===== src/rtl/seven_seg_scan_ctrl_if.sv =====
// Pattern-load channel for seven_seg_scan_ctrl: a valid/ready handshake that
// carries one 7-bit segment pattern per digit.
interface seven_seg_scan_ctrl_if #(
  parameter int unsigned NUM_DIGITS = 2
);
  logic [NUM_DIGITS*7-1:0] digit_in;
  logic                    load_valid;
  logic                    load_ready;

  modport master (output digit_in, output load_valid, input load_ready);
  modport slave  (input digit_in, input load_valid, output load_ready);
endinterface


===== src/rtl/seven_seg_scan_ctrl.sv =====
// Multiplexed seven-segment scan scheduler: blanking, PWM brightness and a
// frame-synchronous double buffer. Optional lamp test: define SEG_SCAN_LAMP_TEST_EN.
module seven_seg_scan_ctrl #(
  parameter int unsigned NUM_DIGITS   = 2,
  parameter int unsigned CLK_DIV      = 16000,
  parameter int unsigned BLANK_CYCLES = 160,
  parameter int unsigned BRIGHT_W     = 4
) (
  input  logic                          clk,
  input  logic                          rst_n,
  seven_seg_scan_ctrl_if.slave          load,
  input  logic [BRIGHT_W-1:0]           brightness,
`ifdef SEG_SCAN_LAMP_TEST_EN
  input  logic                          lamp_test,
`endif
  output logic [6:0]                    segout,
  output logic [NUM_DIGITS-1:0]         digit_en,
  output logic [$clog2(NUM_DIGITS)-1:0] digit_idx,
  output logic                          frame_tick
);
  localparam int unsigned IDX_W  = $clog2(NUM_DIGITS);
  localparam int unsigned CNT_W  = $clog2(CLK_DIV);
  localparam int unsigned PROD_W = $clog2(CLK_DIV + 1) + BRIGHT_W + 1;
  localparam int unsigned SPAN   = CLK_DIV - BLANK_CYCLES;

  typedef enum logic [1:0] {BLANK, ON, DARK} state_t;

  state_t                       state, state_next;
  logic [CNT_W-1:0]             cnt, cnt_next;
  logic [IDX_W-1:0]             idx_next;
  logic [BRIGHT_W-1:0]          bright_q, bright_slot;
  logic [NUM_DIGITS-1:0][6:0]   active, shadow, active_next, shadow_next;
  logic                         ready_q, ready_next;
  logic [6:0]                   segout_next;
  logic [NUM_DIGITS-1:0]        digit_en_next;
  logic                         frame_tick_next;
  logic [PROD_W-1:0]            on_cycles, on_end;
  logic                         wrap, accept, transfer, lamp;

`ifdef SEG_SCAN_LAMP_TEST_EN
  assign lamp = lamp_test;
`else
  assign lamp = 1'b0;
`endif

  assign load.load_ready = ready_q;

  // All registers, including the outputs, which are loaded with next-cycle values
  // so that segout/digit_en/frame_tick line up with the slot counter.
  always_ff @(posedge clk or negedge rst_n) begin
    if (!rst_n) begin
      state      <= BLANK;
      cnt        <= '0;
      digit_idx  <= '0;
      bright_q   <= '0;
      active     <= '0;
      shadow     <= '0;
      ready_q    <= 1'b1;
      segout     <= '0;
      digit_en   <= '0;
      frame_tick <= 1'b0;
    end else begin
      state      <= state_next;
      cnt        <= cnt_next;
      digit_idx  <= idx_next;
      bright_q   <= bright_slot;
      active     <= active_next;
      shadow     <= shadow_next;
      ready_q    <= ready_next;
      segout     <= segout_next;
      digit_en   <= digit_en_next;
      frame_tick <= frame_tick_next;
    end
  end

  always_comb begin
    wrap            = (cnt == CNT_W'(CLK_DIV - 1));
    cnt_next        = wrap ? '0 : cnt + CNT_W'(1);
    idx_next        = digit_idx;
    state_next      = state;
    segout_next     = '0;
    digit_en_next   = '0;
    ready_next      = ready_q;

    if (wrap) begin
      idx_next = (digit_idx == IDX_W'(NUM_DIGITS - 1)) ? '0 : digit_idx + IDX_W'(1);
    end

    // Brightness is captured in the counter==0 cycle and held for the slot.
    bright_slot = (cnt == '0) ? brightness : bright_q;
    on_cycles   = PROD_W'((PROD_W'(SPAN) * (PROD_W'(bright_slot) + PROD_W'(1))) >> BRIGHT_W);
    on_end      = PROD_W'(BLANK_CYCLES) + on_cycles;

    unique case (state)
      BLANK: if (cnt_next == CNT_W'(BLANK_CYCLES)) state_next = (on_cycles == '0) ? DARK : ON;
      ON:    if (PROD_W'(cnt_next) == on_end) state_next = DARK;
      DARK:  state_next = DARK;
      default: state_next = BLANK;
    endcase
    if (wrap) state_next = BLANK;

    // Shadow->active only at the frame boundary; a same-cycle accept lands in shadow.
    accept      = load.load_valid && ready_q;
    transfer    = frame_tick && !ready_q;
    active_next = transfer ? shadow : active;
    shadow_next = accept ? load.digit_in : shadow;
    if (transfer) ready_next = 1'b1;
    if (accept)   ready_next = 1'b0;

    frame_tick_next = (cnt_next == CNT_W'(CLK_DIV - 1)) && (idx_next == IDX_W'(NUM_DIGITS - 1));
    if (state_next == ON) begin
      segout_next   = lamp ? 7'h7F : active[idx_next];
      digit_en_next = NUM_DIGITS'(1) << idx_next;
    end
  end
endmodule

===== src/flat_wrapper.sv =====
// flat-port wrapper written by rule: the top's interface ports become plain ports
module seven_seg_scan_ctrl_flat 
#(
  parameter int unsigned NUM_DIGITS   = 2,
  parameter int unsigned CLK_DIV      = 16000,
  parameter int unsigned BLANK_CYCLES = 160,
  parameter int unsigned BRIGHT_W     = 4
)
  (clk, rst_n, brightness, segout, digit_en, digit_idx, frame_tick, load_digit_in, load_load_valid, load_load_ready);
  seven_seg_scan_ctrl_if #(.NUM_DIGITS(NUM_DIGITS)) load_i ();
  input  logic clk;
  input  logic rst_n;
  input  logic [BRIGHT_W-1:0] brightness;
  output logic [6:0] segout;
  output logic [NUM_DIGITS-1:0] digit_en;
  output logic [$clog2(NUM_DIGITS)-1:0] digit_idx;
  output logic frame_tick;
  input wire logic [$bits(load_i.digit_in)-1:0] load_digit_in;
  input wire logic [$bits(load_i.load_valid)-1:0] load_load_valid;
  output wire logic [$bits(load_i.load_ready)-1:0] load_load_ready;
  assign load_i.digit_in = load_digit_in;
  assign load_i.load_valid = load_load_valid;
  assign load_load_ready = load_i.load_ready;
  seven_seg_scan_ctrl #(.NUM_DIGITS(NUM_DIGITS), .CLK_DIV(CLK_DIV), .BLANK_CYCLES(BLANK_CYCLES), .BRIGHT_W(BRIGHT_W)) u_core (.clk(clk), .rst_n(rst_n), .load(load_i), .brightness(brightness), .segout(segout), .digit_en(digit_en), .digit_idx(digit_idx), .frame_tick(frame_tick));
endmodule

===== config.mk =====
export PLATFORM = ihp-sg13g2
export DESIGN_NAME = seven_seg_scan_ctrl_flat
export DESIGN_NICKNAME = d
export VERILOG_FILES = /design/src/rtl/seven_seg_scan_ctrl_if.sv /design/src/rtl/seven_seg_scan_ctrl.sv /design/src/flat_wrapper.sv
export SDC_FILE = /design/constraint.sdc
export NUM_CORES = 1
export LEC_CHECK = 0
export BUFFER_PORTS_ARGS = -buffer_cell sg13g2_buf_2
export CAP_MARGIN = 15
export CORE_MARGIN = 20
export CORE_UTILIZATION = 35
export DETAILED_ROUTE_END_ITERATION = 12
export SLEW_MARGIN = 10
export SYNTH_ARGS = -nofsm -noshare
export SYNTH_HDL_FRONTEND = slang
export SYNTH_SLANG_ARGS = --single-unit
export TNS_END_PERCENT = 10

===== constraint.sdc =====
create_clock -name clk -period 2.1 [get_ports clk]
set_input_delay 0.105 -clock clk [delete_from_list [all_inputs] [get_ports clk]]
set_output_delay 0.105 -clock clk [all_outputs]
set_load 0.01 [all_outputs]

# Word-level counts from Yosys, hierarchy flattened
# Cells that the tools add are included.
dict set report totals {
  register_bits 60
  inputBits 21
  elab_cells 49
  out_inout_bits 12
}
dict set report classes {
  eq_ne 7
  reduce_logical 8
  order_cmp 1
  multipliers 1
  muxes 15
  shift 1
  n_addsub 4
}
# op n
set op_table {}
lappend op_table {{14-bit == test, second input constant} 2}
lappend op_table {{7-bit two-way mux} 3}
lappend op_table {{14-bit by 19-bit == test with 1-bit output} 1}
lappend op_table {{19-bit zero test} 1}
lappend op_table {{9-bit by 19-bit multiplier with 14-bit output, first input constant} 1}
lappend op_table {{8-bit by 15-bit adder with 16-bit output, first input constant} 1}
lappend op_table {{14-bit by 1-bit adder with 14-bit output, second input constant} 1}
lappend op_table {{14-bit by 8-bit == test with 1-bit output, second input constant} 1}
lappend op_table {{14-bit zero test} 1}
lappend op_table {{14-bit two-way mux} 1}
lappend op_table {{2-bit two-way mux} 5}
lappend op_table {{2-bit one-hot mux with 3 select lines} 1}
lappend op_table {{4-bit by 1-bit adder with 5-bit output, second input constant} 1}
lappend op_table {{2-bit by 1-bit == test with 1-bit output, second input constant} 2}
lappend op_table {{1-bit two-way mux} 4}
lappend op_table {{4-bit two-way mux} 1}
lappend op_table {{1-bit logical AND} 3}
lappend op_table {{2-bit == test, second input constant} 1}
lappend op_table {{2-bit zero test} 1}
lappend op_table {{1-bit by 2-bit less-than comparator with 1-bit output, second input constant} 1}
lappend op_table {{2-bit nonzero test} 1}
lappend op_table {{1-bit by 1-bit left shift with 2-bit output, first input constant} 1}
lappend op_table {{1-bit adder, second input constant} 1}
lappend op_table {{1-bit zero test} 1}

# Logic depth before layout (Yosys ltp)
# Gate-level depths: netlist (run 1).
dict set report logic_depth {
  ltp_word 11
  depth_mapped 11
  ltp_nobuf 8
}

# Least setup slack after synthesis (run 1)
# Ideal clock, no wire load.
dict set report synth_timing {
  kind {reg-to-reg}
  startpoint {register u_core.cnt[7]}
  endpoint {register u_core.segout[0]}
  setup_ps 136
  stages_incl_launch_ff 11
  required_ps 1964
  arrival_time_ps 1584
  n_path_buf 2
  path_slack_ps 380
  period_less_slack_ps 1720
  path_cell_list {dfrbpq_1 > buf_8 > nor4_2 > nand4_1 > buf_4 > mux2_2 > xnor2_1 > nor4_2 > nand4_1 > nor4_2 > nor3_1}
}
dict set report synth_via {
  elab_chain_len 11
  word_cells_on_any_way 21
  classes_between {add/sub (3); mul (1); eq/ne (4); mux (11); reduce/logical (2)}
}
# element line_no
set synth_rtl {}
lappend synth_rtl {{from (decl)} seven_seg_scan_ctrl.sv:29} ;# logic [CNT_W-1:0] cnt, cnt_next;
lappend synth_rtl {{from (signal assigned)} seven_seg_scan_ctrl.sv:64} ;# cnt <= cnt_next;
lappend synth_rtl {{14-bit zero test (*)} seven_seg_scan_ctrl.sv:90} ;# bright_slot = (cnt == '0) ? brightness : bright_q;
lappend synth_rtl {{4-bit two-way mux (*)} seven_seg_scan_ctrl.sv:90}
lappend synth_rtl {{net u_core.bright_slot[3]} seven_seg_scan_ctrl.sv:31} ;# logic [BRIGHT_W-1:0] bright_q, bright_slot;
lappend synth_rtl {{4-bit by 1-bit adder with 5-bit output (*)} seven_seg_scan_ctrl.sv:91} ;# on_cycles = PROD_W'((PROD_W'(SPAN) * (PROD_W'(bright_slot) + PROD_W'(1))) >> BRIGHT_W);
lappend synth_rtl {{9-bit by 19-bit multiplier with 14-bit output (*)} seven_seg_scan_ctrl.sv:91}
lappend synth_rtl {{8-bit by 15-bit adder with 16-bit output / 19-bit zero test (equally long branches)} {seven_seg_scan_ctrl.sv:92, seven_seg_scan_ctrl.sv:95}}
lappend synth_rtl {{14-bit by 19-bit == test with 1-bit output / 2-bit two-way mux (equally long branches)} {seven_seg_scan_ctrl.sv:96, seven_seg_scan_ctrl.sv:95}}
lappend synth_rtl {{2-bit two-way mux, on equally long branches} {seven_seg_scan_ctrl.sv:96, seven_seg_scan_ctrl.sv:95}}
lappend synth_rtl {{2-bit one-hot mux with 3 select lines (*)} seven_seg_scan_ctrl.sv:94} ;# unique case (state)
lappend synth_rtl {{2-bit two-way mux (*)} seven_seg_scan_ctrl.sv:100} ;# if (wrap) state_next = BLANK;
lappend synth_rtl {{2-bit by 1-bit == test with 1-bit output (*)} seven_seg_scan_ctrl.sv:111} ;# if (state_next == ON) begin
lappend synth_rtl {{7-bit two-way mux (*)} seven_seg_scan_ctrl.sv:111}
lappend synth_rtl {{net u_core.segout_next[0]} seven_seg_scan_ctrl.sv:34} ;# logic [6:0] segout_next;
lappend synth_rtl {{to (signal assigned)} seven_seg_scan_ctrl.sv:70} ;# segout <= segout_next;
lappend synth_rtl {{to (decl)} seven_seg_scan_ctrl.sv:16} ;# output logic [6:0] segout,
# The timed path passes the listed nets; every way through them passes the cells marked *. The select of a mux whose other input is x is not followed.
# A chain may end at the register's enable or synchronous reset.

# Worst setup path after layout (run 1)
dict set report layout_timing {
  startpoint {register u_core.cnt[7]}
  endpoint {register u_core.segout[0]}
}
dict set report layout_via {
  elab_chain_len 11
  word_cells_on_any_way 21
  classes_between {add/sub (3); mul (1); eq/ne (4); mux (11); reduce/logical (2)}
}
# element line_no
set layout_rtl {}
lappend layout_rtl {{14-bit zero test} seven_seg_scan_ctrl.sv:90}
lappend layout_rtl {{4-bit two-way mux} seven_seg_scan_ctrl.sv:90}
lappend layout_rtl {{4-bit by 1-bit adder with 5-bit output} seven_seg_scan_ctrl.sv:91}
lappend layout_rtl {{9-bit by 19-bit multiplier with 14-bit output} seven_seg_scan_ctrl.sv:91}
lappend layout_rtl {{8-bit by 15-bit adder with 16-bit output / 19-bit zero test (equally long branches)} {seven_seg_scan_ctrl.sv:92, seven_seg_scan_ctrl.sv:95}}
lappend layout_rtl {{14-bit by 19-bit == test with 1-bit output / 2-bit two-way mux (equally long branches)} {seven_seg_scan_ctrl.sv:96, seven_seg_scan_ctrl.sv:95}}
lappend layout_rtl {{2-bit two-way mux, on equally long branches} {seven_seg_scan_ctrl.sv:96, seven_seg_scan_ctrl.sv:95}}
lappend layout_rtl {{2-bit one-hot mux with 3 select lines} seven_seg_scan_ctrl.sv:94}
lappend layout_rtl {{2-bit two-way mux} seven_seg_scan_ctrl.sv:100}
lappend layout_rtl {{2-bit by 1-bit == test with 1-bit output} seven_seg_scan_ctrl.sv:111}
lappend layout_rtl {{7-bit two-way mux (*)} seven_seg_scan_ctrl.sv:111}
lappend layout_rtl {{net u_core.segout_next[0]} seven_seg_scan_ctrl.sv:34}
# Marks and branches as above.

==> flow_metrics.py, run 1 <==
metrics = {
    "outcome": {
        "status": "complete, but fails checks",
        "violations": "fanout limit",
    },
    "route": {
        "wl_metal3_um": 3890,
        "ant_nets": 0,
        "routed_wirelength_um": 8900,
        "wl_per_cell_um": 25.0,
        "drc": 0,
        "first_pass_iters": 4,
        "num_vias": 2252,
        "routed_via_density": 6.33,
        "drtIter0Drc": 95,
        "wl_metal2_um": 4790,
        "wl_metal4_um": 197,
    },
    "final_layout": {
        "n_antenna_cell": 0,
        "layout.nets": 375,
        "stdcell_area_um2": 6420,
        "syn_to_final_growth_pct": 18.5,
        "final_layout_size_suffix_gt1_frac": 0.177,
    },
    "timing": {
        "holdWs_ps": 27.3,
        "setup_tns_ps": 0,
        "fin_crit_ps": 1960,
        "max_slew_margin": 0.854,
        "max_slew.worst_pin.slew_ps": 366,
        "skew_ps": 5.66,
        "setup_viol": 0,
        "fmax_ghz": 0.511,
        "post-route-period-util": 0.933,
        "rsz0062_at_grt": "yes",
        "drv_fanout": 1,
        "finalWorstSetupSlack_ps": 141,
        "hold_viol_final": 0,
        "slew_viol_final": 0,
    },
    "floorplan": {
        "io_pins": 33,
        "die-area_um2": 27000,
        "core-area_um2": 15000,
        "start_util": 0.362,
        "die_w_um": 164,
        "rows": 32,
        "dieHeight_um": 164,
        "num_tap_cells": 0,
    },
    "clock_network": {
        "clock-root-buffer": "buf_4",
        "cts_tree": "built",
        "cts_sinks": 60,
        "htreeDepth": 4,
        "cts_buffers": 17,
        "clock_latency_ps": 330,
        "postCtsSetupRepairBufs": 0,
        "clkTransAtPathRegs_ps": 30,
        "cts_buffer_depth": 2,
    },
    "power": {
        "max-vdd-ir-drop_uv": 3110,
        "powerDensity_nw_per_um2": 393,
        "total_power_mw": 2.52,
        "p_leak_nw": 569,
    },
    "logic_synthesis": {
        "yosysSeqAreaShare": 0.542,
        "syn-num-nets": 293,
        "ys_ff_latch": 60,
        "yosysWarningCount": 1,
        "synth.cell_area_um2": 5420,
        "ys_types": 30,
        "syn-instance-count": 272,
        "synth_area_per_cell_um2": 19.9,
    },
    "run": {
        "cap_viol_max_count": 0,
    },
    "min_path": {
        "hold_depth": 2,
        "hold_start": "brightness[1]",
        "hold-path-endpoint": "u_core.bright_q[1]",
        "hold_path.class": "in2reg",
    },
    "critical_path": {
        "worst_setup_path_start_kind": "flop",
        "critPathMaxFanout": 8,
        "cp-end-kind": "flop",
        "crit_arrival_ps": 2160,
        "path_class": "reg2reg",
        "required_ps": 2300,
        "r2r-end": "u_core.segout[0]",
        "r2r_slack_ps": 140,
        "reg2regPathDepth": 9,
        "r2r_start": "u_core.cnt[7]",
    },
    "placement": {
        "hpwlAfterDp_um": 6750,
        "place_area_um2": 5760,
        "pre_cts_ws_ps": 178,
        "gp_congestion": 0.496,
        "io_buffers": 32,
    },
    "global_route": {
        "antenna_found_initial": 0,
        "track_usage": 0.0473,
        "grt_first_pass_wirelength_um": 14200,
        "overflow": 0,
        "first_global_vias": 2324,
        "grt_max_degree": 17,
    },
}
## registers in the layout (all words and copies together) (netlist names)
signal                  cells
u_core.active              14
u_core.cnt                 14
u_core.shadow              14
u_core.segout               7
u_core.bright_q             4
u_core.digit_en             2
u_core.state                2
u_core.digit_idx            1
u_core.frame_tick           1
u_core.load.load_ready      1
## cells by family after synthesis
group                  Yosys count  synth area share
multiplexers                    39             0.133
AO/OA/AOI/OAI                   28            0.0502
AND/OR/NAND/NOR                102             0.184
flip-flops                      60             0.542
buffers and inverters           24            0.0398
XOR/XNOR                        19            0.0509
## worst max path at each step
stage	from	to	slack [ps]	depth (start not counted)
after global placement	u_core.cnt[2]	u_core.segout[5]	160	9
after floorplan	u_core.cnt[7]	u_core.segout[0]	380	10
after CTS	u_core.cnt[2]	u_core.segout[4]	160	9
after detailed placement	u_core.cnt[2]	u_core.segout[4]	180	9
after global routing	u_core.cnt[7]	u_core.segout[5]	-50	10
final	u_core.cnt[7]	u_core.segout[0]	140	9
## repair_timing
item / in CTS / in global routing
gates resized for setup: 0 / 0
setup endpoints to repair: 0 / 10
hold buffers: 15 / 0
endpoints found under the hold margin: 16 / 0
## per-layer routing
metal	GRT usage	part of all wire
Metal2	0.119	0.54
Metal3	0.0742	0.44
Metal4	0.000852	0.022
Metal5	0	0.0024
## placed cells by master (no fill, tap or decap)
cell type,instances
a21o_1,1
a21oi_1,13
a221oi_1,2
a22oi_1,2
and2_1,13
and4_1,3
buf_1,26
buf_2,33
buf_4,1
buf_8,16
dfrbpq_1,60
dlygate4sd3_1,15
inv_1,17
mux2_1,31
mux2_2,8
nand2_1,16
nand2b_1,1
nand3_1,12
nand3b_1,5
nand4_1,8
nor2_1,11
nor2b_1,5
nor3_1,15
nor3_2,1
nor4_1,5
nor4_2,4
o21ai_1,10
or2_1,2
or3_1,1
xnor2_1,12
xor2_1,7
## metrics by stage
step / utilization / cells
3_5_place_dp: 0.385 / 320
4_1_cts: 0.429 / 356
6_report: 0.429 / 356
3_3_place_gp: 0.385 / 320
2_1_floorplan: - / 272
5_1_grt: 0.429 / 356
## cell usage after synthesis, drive strengths merged
master	count	area [um2]
nand2b	1	9.07
mux2	39	722
buf	11	145
nor2b	5	45.4
or3	1	12.7
dfrbpq	60	2940
o21ai	10	90.7
inv	13	70.8
xnor2	12	174
nor2	11	79.8
nand3	12	109
and2	13	118
a21oi	13	118
nand3b	5	63.5
nor3	16	152
nand4	8	87.1
a22oi	2	21.7
xor2	7	102
nor4	9	142
a221oi	2	29.0
or2	2	18.1
nand2	16	116
a21o	1	12.7
and4	3	43.5
## layout make-up
type | count | area [um2]
fillers | 910 | 8560
inverters | 13 | 70.8
flip-flops and latches | 60 | 2940
multi-input cells | 188 | 2270
repair buffers | 74 | 733
clock inverters | 4 | 21.8
clock buffers | 17 | 392
## power by group
part / internal (mW) / total, mW / switching, mW
clock: 0.578 / 0.908 / 0.329
sequential: 1.54 / 1.54 / 0.00259
combinational: 0.0428 / 0.0766 / 0.0338
total: 2.16 / 2.52 / 0.366
## worst max-delay path, cell delays in order (launching register included)
cell and delay, ps:
dfrbpq_1 200, buf_1 180, nand3_1 140, nor4_1 310, nand3_1 170, mux2_1 210
and4_1 200, o21ai_1 170, buf_2 150, nor3_1 100
Power figures use the tool's default switching activity.
==> inputs of run 2 (changes only) <==
--- a/config.mk
+++ b/config.mk
@@ -7,7 +7,7 @@
 export LEC_CHECK = 0
 export BUFFER_PORTS_ARGS = -buffer_cell sg13g2_buf_2
 export CAP_MARGIN = 15
-export CORE_MARGIN = 20
+export CORE_MARGIN = 24
 export CORE_UTILIZATION = 35
 export DETAILED_ROUTE_END_ITERATION = 12
 export SLEW_MARGIN = 10
==> constraint.sdc (replaced) <==
create_clock -name clk -period 2.25 [get_ports clk]
set_input_delay 0.1125 -clock clk [delete_from_list [all_inputs] [get_ports clk]]
set_output_delay 0.1125 -clock clk [all_outputs]
set_load 0.01 [all_outputs]
==> flow_metrics.py, run 2 (synthesis gave the netlist of run 1 again) <==
metrics = {
    "final_layout": {
        "n_antenna_cell": 0,
        "multi_input_area_um2": 2270,
        "syn_to_final_growth_pct": 18.5,
        "stdcell_area_um2": 6420,
        "final_common_cell": "dfrbpq_1",
        "fillers": 894,
        "final_layout_size_suffix_gt1_frac": 0.180,
        "reg_top3": "u_core.active (14), u_core.cnt (14), u_core.shadow (14)",
        "seqCellArea_um2": 2940,
        "final_cell_mix": "60 x dfrbpq_1, 34 x buf_2, 31 x mux2_1",
        "layout.nets": 375,
    },
    "floorplan": {
        "die-area_um2": 29700,
        "dieHeight_um": 172,
        "io_pins": 33,
        "rows": 32,
        "die_w_um": 172,
        "start_util": 0.361,
        "core-area_um2": 15000,
        "num_tap_cells": 0,
    },
    "route": {
        "routed_wirelength_um": 9120,
        "drc": 0,
        "wl_per_cell_um": 25.6,
        "first_pass_iters": 4,
        "drtIter0Drc": 114,
        "routed_via_density": 6.28,
        "ant_nets": 0,
        "num_vias": 2235,
    },
    "timing": {
        "fmax_ghz": 0.490,
        "post-route-period-util": 0.907,
        "fin_crit_ps": 2040,
        "rsz0062_at_grt": "no",
        "drv_fanout": 1,
        "slew_viol_final": 0,
        "setup_tns_ps": 0,
        "setup_viol": 0,
        "max_slew_margin": 0.890,
        "max_slew.worst_pin.slew_ps": 276,
        "hold_viol_final": 0,
        "skew_ps": 5.52,
    },
    "clock_network": {
        "cts_sinks": 60,
        "cts_buffer_depth": 2,
        "cts_tree": "built",
        "clock_latency_ps": 330,
        "clkTransAtPathRegs_ps": 30,
        "htreeDepth": 4,
        "cts_resized": 0,
        "cts_buffers": 17,
        "clock-root-buffer": "buf_4",
    },
    "min_path": {
        "hold_path.class": "in2reg",
    },
    "global_route": {
        "track_usage": 0.0442,
        "grt_max_degree": 17,
        "overflow": 0,
        "antenna_found_initial": 0,
        "grt_first_pass_wirelength_um": 14700,
        "first_global_vias": 2399,
    },
    "critical_path": {
        "worst_setup_path_start_kind": "flop",
        "max_stage_delay_ps": 270,
        "r2r_slack_ps": 210,
        "path_class": "reg2reg",
        "cp-end-kind": "flop",
        "r2r_start": "u_core.cnt[1]",
        "required_ps": 2450,
        "critical_path.cell_chain": "buf_1, and4_1, nand3_1, nor2_1, nor2_1, nand3b_1, nand4_1, nor4_2, buf_1, nor3_1",
        "reg2regPathDepth": 10,
        "critPathSlowestCell": "and4_1",
        "critPathMaxFanout": 8,
        "crit_arrival_ps": 2240,
        "crit_path_start": "u_core.cnt[1]",
        "r2r-end": "u_core.segout[5]",
        "cp-endpoint": "u_core.segout[5]",
    },
    "placement": {
        "io_buffers": 32,
        "place_area_um2": 5740,
        "hpwlAfterDp_um": 6930,
        "gp_congestion": 0.468,
    },
    "power": {
        "total_power_mw": 2.35,
        "max-vdd-ir-drop_uv": 8730,
        "powerDensity_nw_per_um2": 365,
        "p_leak_nw": 577,
    },
    "outcome": {
        "status": "complete, but fails checks",
        "violations": "fanout limit",
    },
    "run": {
        "cap_viol_max_count": 0,
    },
}
[run 2: changes by cell type in the layout (fill, tap and decap cells not counted)]
| cell | delta |
|---|---|
| buf_1 | -1 |
| buf_2 | +1 |
[run 2: critical path: cells and delay by family, from the launching register on]
kind	cells	cell delay, ps
and+or+nand+nor	8	1400
buffers and inverters	2	320
DFF	1	190
[run 2: timing repair]
| item | CTS | global route |
|---|---|---|
| setup endpoints to repair | 0 | 10 |
| hold endpoints to repair | 17 | 0 |
| setup buffers | 0 | 3 |
| hold buffers | 15 | 0 |
[run 2: worst min-delay path by stage]
stage / cells past startpoint / to / from / slack, ps
after floorplan: 0 / u_core.active[0] / rst_n / 210
after global placement: 1 / u_core.load.load_ready / u_core.frame_tick / 290
after detailed placement: 1 / u_core.load.load_ready / u_core.frame_tick / 290
after CTS: 2 / u_core.bright_q[1] / brightness[1] / 30
after global routing: 2 / u_core.bright_q[1] / brightness[1] / 20
final: 2 / u_core.bright_q[1] / brightness[1] / 40
[run 2: final cells by class]
type,count,area share
Timing Repair Buffer,74,0.114
Multi-Input combinational cell,188,0.353
Sequential cell,60,0.457
Clock buffer,17,0.0610
Inverter,13,0.0110
Clock inverter,4,0.00339
[run 2: where the power goes]
group | internal (mW) | switching [mW]
Sequential | 1.43 | 0.00241
Combinational | 0.0399 | 0.0317
Clock | 0.539 | 0.298
Total | 2.01 | 0.332
[run 2: layer usage]
metal   global-route usage  routed length [um]  vias up
Metal1                   -                   -     1179
Metal2               0.110                4900     1020
Metal3              0.0713                3990       36
Metal4                   0                 219        0
Metal5                   0                   0        -
[run 2: through the flow]
step           setup slack [ps]  utilization  cells  hold WS, ps
5_1_grt                    2.31        0.427    356         21.1
2_1_floorplan               530            -    272          210
3_5_place_dp                221        0.382    317          286
6_report                    210        0.427    356         38.3
4_1_cts                     170        0.426    353         27.8
3_3_place_gp                241        0.382    317          293
==> inputs of run 3 (changes only) <==
--- a/config.mk
+++ b/config.mk
@@ -8,8 +8,9 @@
 export BUFFER_PORTS_ARGS = -buffer_cell sg13g2_buf_2
 export CAP_MARGIN = 15
 export CORE_MARGIN = 24
-export CORE_UTILIZATION = 35
+export CORE_UTILIZATION = 58
 export DETAILED_ROUTE_END_ITERATION = 12
+export PLACE_DENSITY = 0.81
 export SLEW_MARGIN = 10
 export SYNTH_ARGS = -nofsm -noshare
 export SYNTH_HDL_FRONTEND = slang
==> flow_metrics.py, run 3 (synthesis gave the netlist of run 1 again) <==
metrics = {
    "min_path": {
        "hold_path.class": "in2async",
    },
    "floorplan": {
        "die-area_um2": 20900,
        "core-area_um2": 8750,
        "die_w_um": 145,
        "dieHeight_um": 145,
        "rows": 24,
        "io_pins": 33,
        "num_tap_cells": 0,
        "start_util": 0.619,
    },
    "timing": {
        "skew_ps": 4.01,
        "setup_viol": 0,
        "drv_fanout": 1,
        "max_slew_margin": 0.875,
        "hold_viol_final": 0,
        "fmax_ghz": 0.515,
        "post-route-period-util": 0.862,
        "rsz0062_at_grt": "no",
        "fin_crit_ps": 1940,
        "max_slew.worst_pin.slew_ps": 314,
        "slew_viol_final": 0,
        "setup_tns_ps": 0,
    },
    "final_layout": {
        "layout.nets": 373,
        "final_layout_size_suffix_gt1_frac": 0.175,
        "final-instance-count-excl-fill": 354,
        "fillers": 340,
        "final_util": 0.731,
        "syn_to_final_growth_pct": 18.0,
        "final_cell_mix": "60 x dfrbpq_1, 32 x buf_2, 31 x mux2_1",
        "final_common_cell": "dfrbpq_1",
        "stdcell_area_um2": 6400,
        "n_antenna_cell": 0,
        "reg_top3": "u_core.active (14), u_core.cnt (14), u_core.shadow (14)",
    },
    "clock_network": {
        "cts_buffer_depth": 2,
        "cts_resized": 0,
        "cts_buffers": 17,
        "clock_latency_ps": 330,
        "htreeDepth": 4,
        "cts_sinks": 60,
        "cts_tree": "built",
        "clock-root-buffer": "buf_4",
        "postCtsSetupRepairBufs": 0,
        "clkTransAtPathRegs_ps": 30,
    },
    "placement": {
        "dp.cells": 319,
        "hpwlAfterDp_um": 6760,
        "place_area_um2": 5760,
        "io_buffers": 32,
        "gp_congestion": 0.499,
    },
    "route": {
        "wl_metal4_um": 347,
        "wl_metal2_um": 4900,
        "routed_via_density": 6.45,
        "wl_metal3_um": 3990,
        "drc": 0,
        "drtIter0Drc": 164,
        "ant_nets": 0,
        "first_pass_iters": 4,
        "top_layer": "Metal5",
        "num_vias": 2285,
        "wl_per_cell_um": 26.2,
        "routed_wirelength_um": 9290,
    },
    "power": {
        "p_leak_nw": 199,
        "max-vdd-ir-drop_uv": 2320,
        "pwr-share-clk": 0.355,
        "p_sw_mw": 0.324,
        "total_power_mw": 2.34,
        "p_int_mw": 2.01,
        "seq_power_share": 0.615,
        "p_comb_frac": 0.030,
        "p_sw_frac": 0.139,
        "powerDensity_nw_per_um2": 365,
    },
    "critical_path": {
        "r2r_start": "u_core.cnt[6]",
        "crit_buf_inv": 2,
        "critPathMaxFanout": 8,
        "required_ps": 2450,
        "worst_setup_path_start_kind": "flop",
        "crit_arrival_ps": 2140,
        "path_class": "reg2reg",
        "max_stage_delay_ps": 220,
        "cp-end-kind": "flop",
        "critPathSlowestCell": "mux2_2",
        "critPathTopFamily": "simple AND/OR/NAND/NOR gates",
        "critical_path.cell_chain": "nor3_1, nand4_1, buf_1, mux2_2, mux2_1, o21ai_1, nand4_1, nor4_2, buf_1, nor3_1",
        "crit_path_start": "u_core.cnt[6]",
    },
    "global_route": {
        "overflow": 0,
        "grt_first_pass_wirelength_um": 15100,
        "grt_max_degree": 17,
        "track_usage": 0.0640,
        "first_global_vias": 2407,
        "antenna_found_initial": 0,
    },
    "outcome": {
        "violations": "fanout limit",
        "status": "complete, but fails checks",
    },
    "run": {
        "cap_viol_max_count": 0,
    },
}
## run 3: cell types whose count changed in the layout (fill, tap and decap cells not counted)
cell | before | now
dlygate4sd3_1 | 15 | 14
buf_2 | 34 | 32
buf_1 | 25 | 26
## run 3: final cells by class
type | instances | area (um2) | share of cell area
repair buffers | 72 | 708 | 0.111
flip-flops and latches | 60 | 2940 | 0.459
inverters | 13 | 70.8 | 0.0111
clock inverters | 4 | 21.8 | 0.00340
clock buffers | 17 | 392 | 0.0613
multi-input cells | 188 | 2270 | 0.354
## run 3: power groups by stage
| stage | registers, mW | clock network, mW | logic [mW] |
|---|---|---|---|
| floorplan | 1.45 | 0 | 0.0221 |
| finish | 1.44 | 0.828 | 0.0710 |
| global route | 1.44 | 0.894 | 0.0771 |
| CTS | 1.44 | 0.841 | 0.0702 |
| global placement | 1.45 | 0 | 0.0536 |
| detailed placement | 1.45 | 0 | 0.0550 |
## run 3: metal layers
layer | global-route usage | vias up
Metal2 | 0.162 | 1029
Metal3 | 0.101 | 71
Metal1 | - | 1180
Metal5 | 0 | -
Metal4 | 0 | 5
## run 3: worst paths after layout
check,end,slack [ps],depth (start not counted)
worst max-delay path,u_core.segout[4],310,10
min in group clk,u_core.bright_q[1],40,2
worst max register to register,u_core.segout[4],310,10
worst min register to register,u_core.load.load_ready,300,1
max in group asynchronous,u_core.segout[6],1540,4
worst min-delay path,u_core.bright_q[0],20,1
## run 3: timing repair
item / CTS / global route
setup endpoints to repair: 0 / 0
hold buffers: 14 / 0
endpoints found under the hold margin: 14 / 0
## run 3: metrics by stage
step	hold slack [ps]	setup WS, ps
finish	23.4	310
floorplan	210	530
CTS	17.4	323
detailed placement	286	341
global route	6.87	163
global placement	279	410
## run 3: worst reg2reg max path: cells and delay by family (launching register included)
family          cells  stage delay [ps]
flops               1              210
buf+inv             2              350
simple gates        5              760
compound gates      1               90
mux                 2              400
